This design was run with modified .lib files in place of the original ASAP7 PDK's. Gate delays, capacitances and power were changed (see the excerpt below), so these are not the results of the original ASAP7. The PDK's .lef, .gds and wire RC files are unchanged.

--- config.mk ---
export PLATFORM = asap7
export DESIGN_NAME = shift_sequencer
export DESIGN_NICKNAME = d
export VERILOG_FILES = /design/src/rtl/shift_sequencer_pkg.sv /design/src/rtl/shift_sequencer_full_shifter.sv /design/src/rtl/shift_sequencer.sv
export SDC_FILE = /design/constraint.sdc
export NUM_CORES = 1
export LEC_CHECK = 0
export BUFFER_PORTS_ARGS = -buffer_cell BUFx2_ASAP7_75t_R
export CAP_MARGIN = 15
export CORE_MARGIN = 3
export CORE_UTILIZATION = 60
export CORNER = TC
export DETAILED_ROUTE_END_ITERATION = 12
export GPL_TIMING_DRIVEN = 0
export PLACE_DENSITY = 0.83
export SYNTH_ARGS = -nofsm -noshare
export SYNTH_HDL_FRONTEND = slang
export SYNTH_HIERARCHICAL = 1
export SYNTH_MINIMUM_KEEP_SIZE = 0
export SYNTH_SLANG_ARGS = --single-unit
export TC_NLDM_LIB_FILES = /design/modified/asap7sc7p5t_AO_RVT_TT_nldm_211120.lib /design/modified/asap7sc7p5t_INVBUF_RVT_TT_nldm_220122.lib /design/modified/asap7sc7p5t_OA_RVT_TT_nldm_211120.lib /design/modified/asap7sc7p5t_SIMPLE_RVT_TT_nldm_211120.lib /design/modified/asap7sc7p5t_SEQ_RVT_TT_nldm_220123.lib
--- constraint.sdc ---
# times in ps, capacitances in fF
create_clock -name clock -period 1215 [get_ports clock]
set_input_delay 243 -clock clock [delete_from_list [all_inputs] [get_ports clock]]
set_output_delay 243 -clock clock [all_outputs]
set_load 0.5 [all_outputs]
--- src/rtl/shift_sequencer_pkg.sv ---
// Shared ALU definitions for the shift sequencer: widths, direction codes
// and the sequencer state encoding.
package shift_sequencer_pkg;

  localparam int unsigned WORD_W = 32;
  localparam int unsigned AMT_W  = 5;

  // Direction encoding shared with the full_shifter d input.
  localparam logic DIR_LEFT  = 1'b0;
  localparam logic DIR_RIGHT = 1'b1;

  typedef enum logic [2:0] {
    StIdle  = 3'd0,
    StShift = 3'd1,
    StRot1  = 3'd2,
    StRot2  = 3'd3,
    StDone  = 3'd4
  } seq_state_e;

  // Amount for the second rotate pass: (32 - amt) mod 32.
  function automatic logic [AMT_W-1:0] rot_back_amt(input logic [AMT_W-1:0] amt);
    logic [AMT_W-1:0] zero;
    zero = '0;
    return zero - amt;
  endfunction

endpackage

--- src/rtl/shift_sequencer_full_shifter.sv ---
// Combinational logical barrel shifter, zero fill in both directions.
module full_shifter
  import shift_sequencer_pkg::*;
(
  input  logic [WORD_W-1:0] a_i,
  input  logic              d_i,
  input  logic [AMT_W-1:0]  s_i,
  output logic [WORD_W-1:0] y_o
);

  // Direction picks the shift operator; the amount never exceeds WORD_W-1.
  always_comb begin
    y_o = '0;
    if (d_i == DIR_LEFT) begin
      y_o = a_i << s_i;
    end else begin
      y_o = a_i >> s_i;
    end
  end

endmodule

--- src/rtl/shift_sequencer.sv ---
// Sequential front end for full_shifter: one shift/rotate request at a time
// over valid/ready, rotates done as two passes ORed together.
module shift_sequencer
  import shift_sequencer_pkg::*;
(
  input  logic              clock,
  input  logic              reset,
  input  logic              in_valid,
  output logic              in_ready,
  input  logic [WORD_W-1:0] in_data,
  input  logic              in_dir,
  input  logic [AMT_W-1:0]  in_amt,
  input  logic              in_rot,
  output logic              out_valid,
  input  logic              out_ready,
  output logic [WORD_W-1:0] out_result
);

  seq_state_e        state_q, state_d;
  logic [WORD_W-1:0] data_q, data_d;
  logic              dir_q, dir_d;
  logic [AMT_W-1:0]  amt_q, amt_d;
  logic              rot_q, rot_d;
  logic [WORD_W-1:0] partial_q, partial_d;
  logic [WORD_W-1:0] result_q, result_d;
  logic              valid_q, valid_d;

  logic [WORD_W-1:0] sh_a;
  logic              sh_d;
  logic [AMT_W-1:0]  sh_s;
  logic [WORD_W-1:0] sh_y;

  logic accept;

  assign in_ready   = (state_q == StIdle) && !reset;
  assign accept     = in_valid && in_ready;
  assign out_valid  = valid_q;
  assign out_result = result_q;

  // Shifter operand mux: second rotate pass goes the other way by 32-amt.
  always_comb begin
    sh_a = data_q;
    sh_d = dir_q;
    sh_s = amt_q;
    if (state_q == StRot2) begin
      sh_d = ~dir_q;
      sh_s = rot_back_amt(amt_q);
    end
  end

  full_shifter u_full_shifter (
    .a_i (sh_a),
    .d_i (sh_d),
    .s_i (sh_s),
    .y_o (sh_y)
  );

  // Next-state and datapath updates.
  always_comb begin
    state_d   = state_q;
    data_d    = data_q;
    dir_d     = dir_q;
    amt_d     = amt_q;
    rot_d     = rot_q;
    partial_d = partial_q;
    result_d  = result_q;
    valid_d   = valid_q;

    unique case (state_q)
      StIdle: begin
        if (accept) begin
          data_d = in_data;
          dir_d  = in_dir;
          amt_d  = in_amt;
          rot_d  = in_rot;
          // A zero-amount rotate is the operand itself, so a single pass suffices.
          if (in_rot && (in_amt != '0)) begin
            state_d = StRot1;
          end else begin
            state_d = StShift;
          end
        end
      end
      StShift: begin
        result_d = sh_y;
        valid_d  = 1'b1;
        state_d  = StDone;
      end
      StRot1: begin
        partial_d = sh_y;
        state_d   = StRot2;
      end
      StRot2: begin
        result_d = sh_y | (rot_q ? partial_q : '0);
        valid_d  = 1'b1;
        state_d  = StDone;
      end
      StDone: begin
        if (out_ready) begin
          valid_d = 1'b0;
          state_d = StIdle;
        end
      end
      default: begin
        valid_d = 1'b0;
        state_d = StIdle;
      end
    endcase
  end

  // State and output registers; reset discards any in-flight request.
  always_ff @(posedge clock or posedge reset) begin
    if (reset) begin
      state_q   <= StIdle;
      data_q    <= '0;
      dir_q     <= DIR_LEFT;
      amt_q     <= '0;
      rot_q     <= 1'b0;
      partial_q <= '0;
      result_q  <= '0;
      valid_q   <= 1'b0;
    end else begin
      state_q   <= state_d;
      data_q    <= data_d;
      dir_q     <= dir_d;
      amt_q     <= amt_d;
      rot_q     <= rot_d;
      partial_q <= partial_d;
      result_q  <= result_d;
      valid_q   <= valid_d;
    end
  end

endmodule

--- asap7_excerpts/config.mk ---
# From asap7/config.mk (excerpt)
# The design's config.mk overrides what is set with ?=.
export DONT_USE_CELLS          = *x1p*_ASAP7* *xp*_ASAP7*
export DONT_USE_CELLS          += SDF* ICG*
export IO_PLACER_H             ?= M4
export IO_PLACER_V             ?= M5
export PLACE_DENSITY ?= 0.60
export MIN_ROUTING_LAYER       ?= M2
export MIN_CLK_ROUTING_LAYER   ?= M4
export MAX_ROUTING_LAYER       ?= M7
--- asap7_excerpts/tech.lef ---
# From asap7/lef/asap7_tech_1x_201209.lef (excerpt)
LAYER M1
  TYPE ROUTING ;
  DIRECTION VERTICAL ;
  PITCH 0.036 ;
  WIDTH 0.018 ;
END M1
LAYER M2
  TYPE ROUTING ;
  DIRECTION HORIZONTAL ;
  WIDTH 0.018 ;
  PITCH 0.045 0.036 ;
END M2
LAYER M3
  TYPE ROUTING ;
  DIRECTION VERTICAL ;
  PITCH 0.036 ;
  WIDTH 0.018 ;
END M3
LAYER M4
  TYPE ROUTING ;
  DIRECTION HORIZONTAL ;
  PITCH 0.048 ;
  WIDTH 0.024 ;
END M4
LAYER M5
  TYPE ROUTING ;
  DIRECTION VERTICAL ;
  PITCH 0.048 ;
  WIDTH 0.024 ;
END M5
LAYER M6
  TYPE ROUTING ;
  DIRECTION HORIZONTAL ;
  PITCH 0.064 ;
  WIDTH 0.032 ;
END M6
LAYER M7
  TYPE ROUTING ;
  DIRECTION VERTICAL ;
  PITCH 0.064 ;
  WIDTH 0.032 ;
  TYPE ROUTING ;
  DIRECTION VERTICAL ;
END M7
# From asap7/lef/asap7sc7p5t_28_R_1x_220121a.lef (excerpt)
SITE asap7sc7p5t
  CLASS CORE ;
  SIZE 0.054 BY 0.270 ;
END asap7sc7p5t
--- asap7_excerpts/setRC.tcl ---
# From asap7/setRC.tcl (excerpt)
# Resistance in kohm and capacitance in fF, per um of wire. Final timing uses extracted values instead.
set_layer_rc -layer M2 -resistance 4.62311E-02 -capacitance 1.84542E-01
set_layer_rc -layer M3 -resistance 3.63251E-02 -capacitance 1.53955E-01
set_layer_rc -layer M4 -resistance 2.03083E-02 -capacitance 1.89434E-01
set_layer_rc -layer M5 -resistance 1.93005E-02 -capacitance 1.71593E-01
set_layer_rc -layer M6 -resistance 1.18619E-02 -capacitance 1.76146E-01
set_layer_rc -layer M7 -resistance 1.25311E-02 -capacitance 1.47030E-01
set_wire_rc -signal -resistance 3.23151E-02 -capacitance 1.73323E-01
set_wire_rc -clock -resistance 5.13971E-02 -capacitance 1.44549E-01
--- asap7_excerpts/modified/cells.lib ---
/* Modified .lib (not the original ASAP7 values) */
/* An excerpt, not the whole library; the values are the modified ones that the flow read. It holds,
   for a selection of cell families, the type with the most total area after synthesis (run 1). It
   also covers part of the worst setup path after layout (run 1). Some of that path's arcs have
   their delay table, with only the index points near the path's slews and loads. Further tables are
   examples, with their first few index points only. Units and nominal conditions, the same in each
   file, are given once. Everything else is left out. */
/* /design/modified/asap7sc7p5t_AO_RVT_TT_nldm_211120.lib (modified) */
library (asap7sc7p5t_AO_RVT_TT_nldm_211120) {
  delay_model : table_lookup;
  capacitive_load_unit (1,ff);
  leakage_power_unit : "1pW";
  time_unit : "1ps";
  voltage_unit : "1V";
  nom_voltage : 0.7;
  lu_table_template (delay_template_7x7_x1) {
    variable_1 : input_net_transition;
    variable_2 : total_output_net_capacitance;
  }
  power_lut_template (power_template_7x7_x1) {
    variable_1 : input_transition_time;
    variable_2 : total_output_net_capacitance;
  }
  cell (AOI21x1_ASAP7_75t_R) {
    area : 0.11664;
    leakage_power () {
      value : 201.865;
    }
    pin (Y) {
      direction : output;
      function : "(!A1 * !B) + (!A2 * !B)";
      max_capacitance : 23.04;
      timing () {
        related_pin : "A1";
        timing_sense : negative_unate;
        timing_type : combinational;
        cell_rise (delay_template_7x7_x1) {
          index_1 ("5, 10, 20");
          index_2 ("0.36, 0.72, 1.44");
          values ( \
            "7.97727, 9.46912, 12.3357", \
            "9.19492, 10.6726, 13.5563", \
            "11.0117, 12.7906, 15.9952" \
          );
        }
      }
      internal_power () {
        related_pin : "B";
        when : "(!A1 * !A2)";
        rise_power (power_template_7x7_x1) {
          index_1 ("5, 10");
          index_2 ("0.36, 0.72, 1.44");
          values ( \
            "0.372876, 0.378678, 0.385757", \
            "0.364431, 0.371647, 0.378175" \
          );
        }
      }
    }
    pin (A1) {
      direction : input;
      capacitance : 1.06802;
    }
    pin (A2) {
      direction : input;
      capacitance : 0.924757;
    }
    pin (B) {
      direction : input;
      capacitance : 1.089;
    }
  }
}
/* /design/modified/asap7sc7p5t_INVBUF_RVT_TT_nldm_220122.lib (modified) */
library (asap7sc7p5t_INVBUF_RVT_TT_nldm_211120) {
  lu_table_template (delay_template_7x7_x1) {
    variable_1 : input_net_transition;
    variable_2 : total_output_net_capacitance;
  }
  cell (BUFx2_ASAP7_75t_R) {
    area : 0.0729;
    leakage_power () {
      value : 230.56;
    }
    pin (Y) {
      direction : output;
      function : "A";
      max_capacitance : 92.16;
      timing () {
        related_pin : "A";
        timing_sense : positive_unate;
        timing_type : combinational;
        cell_rise (delay_template_7x7_x1) {
          index_1 ("10, 20");
          index_2 ("1.44, 2.88");
          values ( \
            "21.0214, 24.6679", \
            "24.6505, 28.3217" \
          );
        }
        cell_fall (delay_template_7x7_x1) {
          index_1 ("5, 10");
          index_2 ("1.44, 2.88");
          values ( \
            "20.5006, 23.8846", \
            "22.3713, 25.7794" \
          );
        }
      }
    }
    pin (A) {
      direction : input;
      capacitance : 0.619764;
    }
  }
  cell (BUFx3_ASAP7_75t_R) {
    area : 0.08748;
    pin (Y) {
      direction : output;
      function : "A";
      max_capacitance : 92.16;
      timing () {
        related_pin : "A";
        timing_sense : positive_unate;
        timing_type : combinational;
        cell_rise (delay_template_7x7_x1) {
          index_1 ("40, 80");
          index_2 ("11.52, 23.04, 46.08, 92.16");
          values ( \
            "44.6531, 61.6924, 95.4325, 163.119", \
            "52.6836, 69.7546, 103.572, 171.313" \
          );
        }
      }
    }
    pin (A) {
      direction : input;
      capacitance : 0.730324;
    }
  }
  cell (INVx1_ASAP7_75t_R) {
    area : 0.04374;
    leakage_power () {
      value : 81.3425;
    }
    pin (Y) {
      direction : output;
      function : "!A";
      max_capacitance : 46.08;
      timing () {
        related_pin : "A";
        timing_sense : negative_unate;
        timing_type : combinational;
        cell_rise (delay_template_7x7_x1) {
          index_1 ("10, 20");
          index_2 ("2.88, 5.76, 11.52");
          values ( \
            "20.083, 33.3361, 59.6721", \
            "24.5509, 37.6507, 63.8485" \
          );
        }
      }
    }
    pin (A) {
      direction : input;
      capacitance : 0.551736;
    }
  }
}
/* /design/modified/asap7sc7p5t_OA_RVT_TT_nldm_211120.lib (modified) */
library (asap7sc7p5t_OA_RVT_TT_nldm_211120) {
  lu_table_template (delay_template_7x7_x1) {
    variable_1 : input_net_transition;
    variable_2 : total_output_net_capacitance;
  }
  power_lut_template (power_template_7x7_x1) {
    variable_1 : input_transition_time;
    variable_2 : total_output_net_capacitance;
  }
  cell (OA211x2_ASAP7_75t_R) {
    area : 0.11664;
    leakage_power () {
      value : 174.291;
    }
    pin (Y) {
      direction : output;
      function : "(A1 * B * C) + (A2 * B * C)";
      max_capacitance : 92.16;
      timing () {
        related_pin : "A1";
        timing_sense : positive_unate;
        timing_type : combinational;
        cell_rise (delay_template_7x7_x1) {
          index_1 ("5, 10");
          index_2 ("1.44, 2.88, 5.76");
          values ( \
            "21.0999, 24.4578, 30.0642", \
            "22.23, 25.5921, 31.1919" \
          );
        }
      }
      internal_power () {
        related_pin : "C";
        when : "(!A1 * A2 * B)";
        rise_power (power_template_7x7_x1) {
          index_1 ("5, 10, 20");
          index_2 ("1.44, 2.88");
          values ( \
            "0.14961, 0.154524", \
            "0.148043, 0.153068", \
            "0.146927, 0.151566" \
          );
        }
      }
    }
    pin (A1) {
      direction : input;
      capacitance : 0.522258;
    }
    pin (A2) {
      direction : input;
      capacitance : 0.553092;
    }
    pin (B) {
      direction : input;
      capacitance : 0.421379;
    }
    pin (C) {
      direction : input;
      capacitance : 0.432766;
    }
  }
}
/* /design/modified/asap7sc7p5t_SIMPLE_RVT_TT_nldm_211120.lib (modified) */
library (asap7sc7p5t_SIMPLE_RVT_TT_nldm_211120) {
  lu_table_template (delay_template_7x7_x1) {
    variable_1 : input_net_transition;
    variable_2 : total_output_net_capacitance;
  }
  cell (AND2x2_ASAP7_75t_R) {
    area : 0.08748;
    pin (Y) {
      direction : output;
      function : "(A * B)";
      max_capacitance : 92.16;
      timing () {
        related_pin : "A";
        timing_sense : positive_unate;
        timing_type : combinational;
        cell_rise (delay_template_7x7_x1) {
          index_1 ("20, 40, 80");
          index_2 ("1.44, 2.88");
          values ( \
            "24.3346, 28.1157", \
            "28.359, 32.2034", \
            "34.1409, 38.1499" \
          );
        }
      }
    }
    pin (A) {
      direction : input;
      capacitance : 0.589658;
    }
    pin (B) {
      direction : input;
      capacitance : 0.642113;
    }
  }
  cell (AND4x1_ASAP7_75t_R) {
    area : 0.10206;
    leakage_power () {
      value : 127.136;
    }
    pin (Y) {
      direction : output;
      function : "(A * B * C * D)";
      max_capacitance : 46.08;
    }
    pin (A) {
      direction : input;
      capacitance : 0.725436;
    }
    pin (B) {
      direction : input;
      capacitance : 0.674076;
    }
    pin (C) {
      direction : input;
      capacitance : 0.670151;
    }
    pin (D) {
      direction : input;
      capacitance : 0.69269;
    }
  }
  cell (NAND2x1_ASAP7_75t_R) {
    area : 0.08748;
    leakage_power () {
      value : 160.574;
    }
    pin (Y) {
      direction : output;
      function : "(!A) + (!B)";
      max_capacitance : 46.08;
      timing () {
        related_pin : "A";
        timing_sense : negative_unate;
        timing_type : combinational;
        cell_rise (delay_template_7x7_x1) {
          index_1 ("5, 10");
          index_2 ("0.72, 1.44, 2.88");
          values ( \
            "11.1035, 14.2752, 20.4614", \
            "12.939, 16.2148, 22.3803" \
          );
        }
      }
    }
    pin (A) {
      direction : input;
      capacitance : 1.15851;
    }
    pin (B) {
      direction : input;
      capacitance : 1.15869;
    }
  }
  cell (NOR2x1_ASAP7_75t_R) {
    area : 0.08748;
    leakage_power () {
      value : 122.274;
    }
    pin (Y) {
      direction : output;
      function : "(!A * !B)";
      max_capacitance : 46.08;
      timing () {
        related_pin : "A";
        timing_sense : negative_unate;
        timing_type : combinational;
        cell_rise (delay_template_7x7_x1) {
          index_1 ("5, 10");
          index_2 ("0.72, 1.44, 2.88");
          values ( \
            "10.0658, 13.1087, 19.1032", \
            "11.6966, 14.7635, 20.7891" \
          );
        }
      }
    }
    pin (A) {
      direction : input;
      capacitance : 1.05143;
    }
    pin (B) {
      direction : input;
      capacitance : 1.06804;
    }
  }
  cell (OR3x1_ASAP7_75t_R) {
    area : 0.08748;
    leakage_power () {
      value : 166.949;
    }
    pin (Y) {
      direction : output;
      function : "(A) + (B) + (C)";
      max_capacitance : 46.08;
      timing () {
        related_pin : "A";
        timing_sense : positive_unate;
        timing_type : combinational;
        cell_rise (delay_template_7x7_x1) {
          index_1 ("5, 10");
          index_2 ("0.72, 1.44, 2.88");
          values ( \
            "10.6438, 13.092, 17.7446", \
            "11.9843, 14.4279, 19.0878" \
          );
        }
      }
    }
    pin (A) {
      direction : input;
      capacitance : 0.668405;
    }
    pin (B) {
      direction : input;
      capacitance : 0.62496;
    }
    pin (C) {
      direction : input;
      capacitance : 0.625283;
    }
  }
  cell (TIEHIx1_ASAP7_75t_R) {
    area : 0.04374;
    leakage_power () {
      value : 0.955748;
    }
    pin (H) {
      direction : output;
      function : "1";
    }
  }
  cell (XNOR2x2_ASAP7_75t_R) {
    area : 0.16038;
    leakage_power () {
      value : 224.71;
    }
    pin (Y) {
      direction : output;
      function : "(A * B) + (!A * !B)";
      max_capacitance : 92.16;
      timing () {
        related_pin : "A";
        timing_sense : positive_unate;
        timing_type : combinational;
        when : "B";
        cell_rise (delay_template_7x7_x1) {
          index_1 ("5, 10");
          index_2 ("1.44, 2.88");
          values ( \
            "17.205, 20.1086", \
            "18.1121, 21.0153" \
          );
        }
      }
    }
    pin (A) {
      direction : input;
      capacitance : 0.885116;
    }
    pin (B) {
      direction : input;
      capacitance : 0.855717;
    }
  }
}
/* /design/modified/asap7sc7p5t_SEQ_RVT_TT_nldm_220123.lib (modified) */
library (asap7sc7p5t_SEQ_RVT_TT_nldm_220123) {
  lu_table_template (delay_template_7x7) {
    variable_1 : input_net_transition;
    variable_2 : total_output_net_capacitance;
  }
  power_lut_template (passive_power_template_7x1) {
    variable_1 : input_transition_time;
  }
  cell (DFFASRHQNx1_ASAP7_75t_R) {
    area : 0.37908;
    leakage_power () {
      value : 484.772;
    }
    pin (QN) {
      direction : output;
      function : "IQN";
      max_capacitance : 46.08;
      timing () {
        related_pin : "CLK";
        timing_sense : non_unate;
        timing_type : rising_edge;
        cell_rise (delay_template_7x7) {
          index_1 ("5, 10");
          index_2 ("0.72, 1.44, 2.88");
          values ( \
            "57.4403, 63.2493, 72.8018", \
            "59.372, 65.1791, 74.738" \
          );
        }
      }
    }
    pin (CLK) {
      direction : input;
      capacitance : 0.407351;
      internal_power () {
        when : "(!D * !RESETN * !SETN * !QN)";
        rise_power (passive_power_template_7x1) {
          index_1 ("5, 10");
          values ( \
            "0.38183, 0.377674" \
          );
        }
      }
    }
    pin (D) {
      direction : input;
      capacitance : 0.494278;
    }
    pin (RESETN) {
      direction : input;
      capacitance : 0.651015;
    }
    pin (SETN) {
      direction : input;
      capacitance : 0.949916;
    }
    ff (IQN,IQNN) {
      clear : "!SETN";
      clocked_on : "CLK";
      next_state : "!D";
      preset : "!RESETN";
    }
  }
}
(results with the modified .lib)
# Yosys cells after proc, flatten, opt, wreduce, memory -nomap -nowiden
# Cells that the tools add are included.
# op_classes
mux	11
n_bitwise	3
eq_ne	6
n_reduce_logical	12
n_shift	2
add_sub_neg	1
# op_table
op	count
2-to-1 mux 32 bit	2
one-hot mux 32 bit (2 select lines)	1
OR 32 bit	1
<< shifter 32 x 5 -> 32 bit	1
>> shifter 32 x 5 -> 32 bit	1
one-hot mux 3 bit (4 select lines)	1
== test 3 x 2 -> 1 bit (second input constant)	2
2-to-1 mux 3 bit	2
AND reduction 2 bit	3
2-to-1 mux 5 bit	1
nonzero test 5 bit	1
subtractor 1 x 5 -> 5 bit (first input constant)	1
inequality test 2 bit (second input constant)	2
OR reduction 2 bit	2
== test 3 x 1 -> 1 bit (second input constant)	1
== test 3 bit (second input constant)	1
logical AND 1 bit	3
zero test 3 bit	1
one-hot mux 1 bit (3 select lines)	1
2-to-1 mux 1 bit	2
2-to-1 mux 2 bit	1
inverter 1 bit	2
nonzero test 2 bit	1
zero test 1 bit	1
# totals
register_bits	107
word_cells	43

# Depth between registers and ports, before layout
# Gate-level depths: netlist (run 1).
# logic_depth
depth_word	6
ltp_mapped	16
ltp_nobuf	12

# Cells and area by module
# The synthesis (run 1) kept the hierarchy.
# by_module_without_submodules
module	cells_each	n_inst	area_each_um2
shift_sequencer	561	1	78.878
full_shifter	607	1	62.592

# Worst setup path before layout (run 1)
# No wires, ideal clock.
# synth_path
path_type	input -> output
startpoint	input reset
endpoint	output in_ready
arrival_ps	508.6
n_path_buf	1
cell_stages	3
setup_slack_ps	463.4
cell_sequence	INVx1 > BUFx2 > AND2x2
# synth_via
elab_chain_cells	2
# synth_rtl
item	line_no	rtl
start: declaration	shift_sequencer.sv:7	input logic reset,
zero test 1 bit (no line)	--	
logical AND 1 bit	shift_sequencer.sv:35	assign in_ready = (state_q == StIdle) && !reset;
end: declaration	shift_sequencer.sv:9	output logic in_ready,
# Every way passes these cells.

# Worst setup path after layout (run 1)
# Ends and elaborated chain as after synthesis.

# Use of the excerpt's cells after synthesis (run 1)
# synth_cell_usage
cell_type	count	total_area_um2
DFFASRHQNx1	107	40.562
AOI21x1	117	13.647
OA211x2	74	8.631
INVx1	185	8.092
AND4x1	75	7.654
BUFx2	75	5.468
OR3x1	59	5.161
NAND2x1	53	4.636
AND2x2	38	3.324
NOR2x1	35	3.062
BUFx3	17	1.487
XNOR2x2	3	0.481
TIEHIx1	1	0.044
other types (32)	329	39.220
all cells	1168	141.470

# Worst setup path after layout (run 1), arc by arc
# With extracted wires. A load is pins plus wire; the timer also models wire resistance, so a delay can differ from the table's value at that load.
# layout_path_start
path_type	input -> output
input_arrival_ps	243.0
# layout_path_arcs
cell_type	pins	edges	wire_delay_in_ps	input_transition_ps	load_cap_fF	cell_delay_ps	t_out_ps
BUFx2	A -> Y	fall -> fall	0.1	0.3	2.62	21.3	264.4
INVx1	A -> Y	fall -> rise	0.5	15.5	5.44	33.8	298.7
BUFx3	A -> Y	rise -> rise	0.7	61.0	31.74	73.6	373.1
BUFx16f	A -> Y	rise -> rise	2.8	118.0	29.66	50.2	426.0
AND2x2	A -> Y	rise -> rise	3.9	34.6	0.75	25.4	455.3
BUFx2	A -> Y	rise -> rise	0.1	10.4	0.93	19.8	475.2
# layout_path_end
arrival_ps	475.3
required_time_ps	972.0
setup_slack_ps	496.7

(results with the modified .lib)
==> results.json, run 1 <==
{
  "crit_fanout": 38,
  "cts_tree": "built",
  "cts-root-buf": "BUFx4",
  "ys.flop_type": "DFFASRHQNx1",
  "die_h_microns": 21.4,
  "final_cell_mix": "INVx1 (185), BUFx2 (150), AOI21x1 (117)",
  "start_util_pct": 62.3,
  "nets": 1406,
  "fill_cells": 1283,
  "layout_commonest_cell": "INVx1",
  "die_x_microns": 21.4,
  "hold_viol": 0,
  "ys_ff_latch": 107,
  "worstMarginPinSlew_ps": 122,
  "clk_pin_slew_worst_paths_ps": 35,
  "vias": 12700,
  "finish.utilization_pct": 69.6,
  "synth_area_leaders": "DFFASRHQNx1 (29%), AOI21x1 (9.6%), OA211x2 (6.1%)",
  "cts-hold-fix-buffers": 0,
  "core_sq_um": 227,
  "clock_sinks": 107,
  "drtIter0Drc": 453,
  "wirelength_microns": 4180,
  "syn-cell-area_sq_um": 141,
  "dr.pass1.iters": 4,
  "relSlewSlack_pct": 61.8,
  "cts_resized": 0,
  "rows": 55,
  "clockBufferDepth": 2,
  "required_ps": 972,
  "arrival_ps": 475,
  "htreeDepth": 3,
  "dpl_cell_area_sq_um": 156,
  "cts_buffers": 9,
  "post-route-drc-count": 0,
  "ant_nets": 0,
  "area_growth_pct": 11.7,
  "yosysSeqAreaShare_pct": 28.7,
  "period_share_pct": 59.1,
  "async_reset_ff_share_pct": 100,
  "postLayoutCellArea_sq_um": 158,
  "synthDistinctLibCells": 45,
  "yosys.area.top_type_share_pct": 28.7,
  "outcome": "finished clean",
  "layout_min_cycle_time_ps": 718,
  "finalSetupViolCount": 0,
  "layout-drive-gt1-share_pct": 31.5,
  "num_antenna_cells": 0,
  "clock_skew_ps": 9.08,
  "io_buffers": 76,
  "final_max_slew_viol_count": 0,
  "io_pins": 77,
  "startpoint_type": "input pin",
  "hold_path_class": "flop to flop",
  "grt_start_max_net_pins": 47,
  "max_freq_mhz": 1390,
  "yosysWarnings": 33,
  "post_drt_wl_per_cell_microns": 2.83,
  "die_area_sq_um": 456,
  "viasPerCell": 8.63,
  "synthCells": 1168,
  "yosysTopAreaCell": "DFFASRHQNx1",
  "synth.avg_cell_area_sq_um": 0.121,
  "place.gp.congestion": 0.714,
  "grt_pass1_vias": 11000,
  "detailed_place_hpwl_microns": 3380,
  "grtUsageTotal_pct": 10.6,
  "worstSkewPairLatency_ps": 83,
  "final.setup.tns_ps": 0,
  "cts_setup_buffers": 0,
  "rsz0062_at_grt": "false",
  "critPathKind": "input pin to primary output",
  "maxCapViolations": 0,
  "grt_pass1_wl_microns": 6220,
  "grt_overflow": 0,
  "endpoint_kind": "primary output"
}
==> critical path, stage by stage <==
cell and delay, ps:
BUFx2 21, INVx1 34, BUFx3 74, BUFx16f 50
AND2x2 25, BUFx2 20
==> state kept, by name, summed over array words and instances (netlist names) <==
name and cells:
dir_q 1, out_valid 1, out_result 32, amt_q 5, partial_q 32, rot_q 1, data_q 32, state_q 3
==> final cells by class <==
class	instances	area (sq um)	area share, %
Clock buffer	10	1.36	0.858
Buffer	105	9.19	5.82
Clock inverter	5	0.977	0.618
Multi-Input combinational cell	766	83.4	52.8
Timing Repair Buffer	78	6.30	3.99
Inverter	189	8.33	5.27
Tie cell	107	4.68	2.96
Tap cell	110	3.21	2.03
Sequential cell	107	40.6	25.7
==> kinds of logic (layout without fill, tap and decap cells) <==
kind of cell / Yosys count / in the layout / synth area share [%]
xor+xnor: 5 / 5 / 0.567
simple gates: 315 / 315 / 20.8
flops: 107 / 107 / 28.7
buf+inv: 294 / 387 / 12.4
compound gates: 446 / 446 / 37.6
other cells: 1 / 107 / 0.0309
==> cells in the mapped netlist (all sizes together), types with 3 or more instances <==
cell / instances
INV: 189
AOI21: 117
DFFASRHQN: 107
BUF: 105
AND4: 75
OA211: 74
OA21: 71
OR3: 59
AO21: 56
NAND2: 54
AND2: 38
NOR2: 36
AO221: 23
OAI21: 20
AND3: 19
AO32: 17
AO22: 16
OR4: 15
AO222: 13
AOI211: 13
OR2: 12
AOI22: 8
OA222: 6
NOR3: 4
OAI22: 4
AOI221: 3
XNOR2: 3
==> stage by stage <==
step | setup WS, ps | std cells | hold slack [ps]
floorplan | 463 | 1274 | 60.4
global placement | 360 | 1460 | 62.1
detailed placement | 496 | 1462 | 62.8
CTS | 495 | 1477 | 60.6
global route | 483 | 1477 | 61.4
finish | 497 | 1477 | 59.2
==> path summary, 6_finish.rpt <==
path,slack (ps),start,cells past startpoint,endpoint
max,497,reset,6,in_ready
min,59,out_result[9],1,out_result[9]
max reg2reg,657,state_q[0],14,out_result[26]
min reg2reg,59,out_result[9],1,out_result[9]
max in group asynchronous,856,reset,4,partial_q[14]
min in group asynchronous,230,reset,3,amt_q[2]
==> metal layers <==
| layer | vias to the layer above | global-route usage, % | wire (microns) |
|---|---|---|---|
| M7 | - | 0.210 | 9 |
| M6 | 6 | 0.0923 | 7 |
| M5 | 14 | 3.51 | 225 |
| M4 | 235 | 5.38 | 816 |
| M3 | 1498 | 21.2 | 1960 |
| M2 | 6522 | 21.6 | 1160 |
| M1 | 4474 | - | - |
Power of run 1 is left out: the tool's default activity adds up to more than one toggle a clock period on the data nets, which glitch-free logic cannot reach.
==> run 2, diff against run 1 <==
- CORE_UTILIZATION: 60 -> 56
- PLACE_DENSITY: 0.83 -> 0.82
- clock period: 1215 -> 580 ps (I/O delays scaled with it)
(results with the modified .lib)
==> results.json, run 2 (same netlist as run 1, synthesis figures left out) <==
{
  "start_util_pct": 58.1,
  "finalSetupViolCount": 0,
  "post-route-drc-count": 0,
  "die_h_microns": 21.9,
  "worstSkewPairLatency_ps": 80,
  "drtIter0Drc": 545,
  "r2r_start": "state_q[0]",
  "die_x_microns": 21.9,
  "grt_pass1_wl_microns": 6120,
  "max_freq_mhz": 1790,
  "multi_input_area_sq_um": 83.4,
  "viasPerCell": 8.56,
  "layout-drive-gt1-share_pct": 31.5,
  "crit_fanout": 10,
  "place.gp.congestion": 0.716,
  "rows": 57,
  "clock_sinks": 107,
  "io_pins": 77,
  "core_sq_um": 244,
  "startpoint_type": "flop",
  "hold_viol": 0,
  "dpl.cell_count": 1466,
  "grt_overflow": 0,
  "clk_pin_slew_worst_paths_ps": 36,
  "endpoint_kind": "flop",
  "num_antenna_cells": 0,
  "die_area_sq_um": 479,
  "nets": 1406,
  "grt_pass1_vias": 10900,
  "io_buffers": 76,
  "wirelength_microns": 4150,
  "setup.worst_path.start": "state_q[0]",
  "outcome": "finished clean",
  "setup_slack_ps": 20.8,
  "critPathKind": "flop to flop",
  "area_growth_pct": 11.3,
  "grt_start_max_net_pins": 48,
  "clockBufferDepth": 2,
  "worstMarginPinSlew_ps": 111,
  "cts_tree": "built",
  "endpoint": "out_result[26]",
  "cts_buffers": 9,
  "maxCapViolations": 0,
  "cts-hold-fix-buffers": 0,
  "final_cell_mix": "INVx1 (185), BUFx2 (150), AOI21x1 (117)",
  "arrival_ps": 630,
  "vias": 12700,
  "hold_path_class": "flop to flop",
  "post_drt_wl_per_cell_microns": 2.80,
  "grtUsageTotal_pct": 9.97,
  "clock_skew_ps": 8.00,
  "required_ps": 651,
  "final_max_slew_viol_count": 0,
  "rrSetupSlack_ps": 21,
  "layout_commonest_cell": "INVx1",
  "ant_nets": 0,
  "final_cells": 1481,
  "cts-root-buf": "BUFx4",
  "r2r-end": "out_result[26]",
  "cts_resized": 0,
  "relSlewSlack_pct": 65.4,
  "period_share_pct": 96.4,
  "detailed_place_hpwl_microns": 3370,
  "seqCellArea_sq_um": 40.6,
  "dr.pass1.iters": 4,
  "rsz0062_at_grt": "false",
  "layout_min_cycle_time_ps": 559,
  "finish.utilization_pct": 64.7,
  "fill_cells": 1336,
  "rr_worst_depth": 14,
  "htreeDepth": 3,
  "dp_slack_ps": 38.1,
  "cts_setup_buffers": 0
}
-- run 2: cell count changes in the layout (fill, tap and decap cells not counted) --
cell / before / now
CKINVDCx6p67: 1 / 0
CKINVDCx8: 1 / 0
BUFx24: 2 / 1
CKINVDCx5p33: 0 / 1
INVx3: 0 / 1
INVx5: 3 / 0
INVx4: 0 / 3
INVx8: 0 / 1
-- run 2: how the worst min path moves through the flow --
stage | from | endpoint | slack, ps | cells after the start
floorplan | out_result[0] | out_result[0] | 60 | 1
CTS | data_q[6] | data_q[6] | 61 | 1
finish | data_q[10] | data_q[10] | 60 | 1
global route | out_result[15] | out_result[15] | 62 | 1
global placement | out_result[1] | out_result[1] | 62 | 1
detailed placement | data_q[6] | data_q[6] | 63 | 1
-- run 2: critical path, stage by stage (launching register included) --
cell and delay [ps]:
DFFASRHQNx1 110, INVx2 27, BUFx3 39, AND4x1 38
XNOR2x2 20, BUFx3 29, BUFx2 45, BUFx3 44
BUFx2 51, NOR2x1 22, OA21x2 21, OR4x1 32
INVx1 19, AND4x1 38, AOI21x1 10
-- run 2: through the flow --
step	hold WS, ps	instance area, sq um	TNS [ps]
6_report	59.8	157	0
5_1_grt	61.8	157	0
3_5_place_dp	62.7	156	0
4_1_cts	60.6	157	0
2_1_floorplan	60.4	146	0
3_3_place_gp	62.0	155	-18.3
-- run 2: final cells by class --
class	count	area share (%)
Tie cell	107	2.97
Clock buffer	9	0.583
Sequential cell	107	25.8
Timing Repair Buffer	78	4.00
Inverter	189	5.29
Tap cell	114	2.11
Multi-Input combinational cell	766	52.9
Buffer	105	5.83
Clock inverter	6	0.509
-- run 2: per-layer routing --
metal  track usage [%]  vias to the layer above  wire length [microns]
M1                   -                     4474                      -
M2                21.2                     6488                   1180
M3                19.6                     1481                   1910
M4                4.73                      211                    817
M5                2.97                       13                    217
M6              0.0749                        4                     12
M7               0.234                        -                     10
Power of run 2 is left out for the same reason.
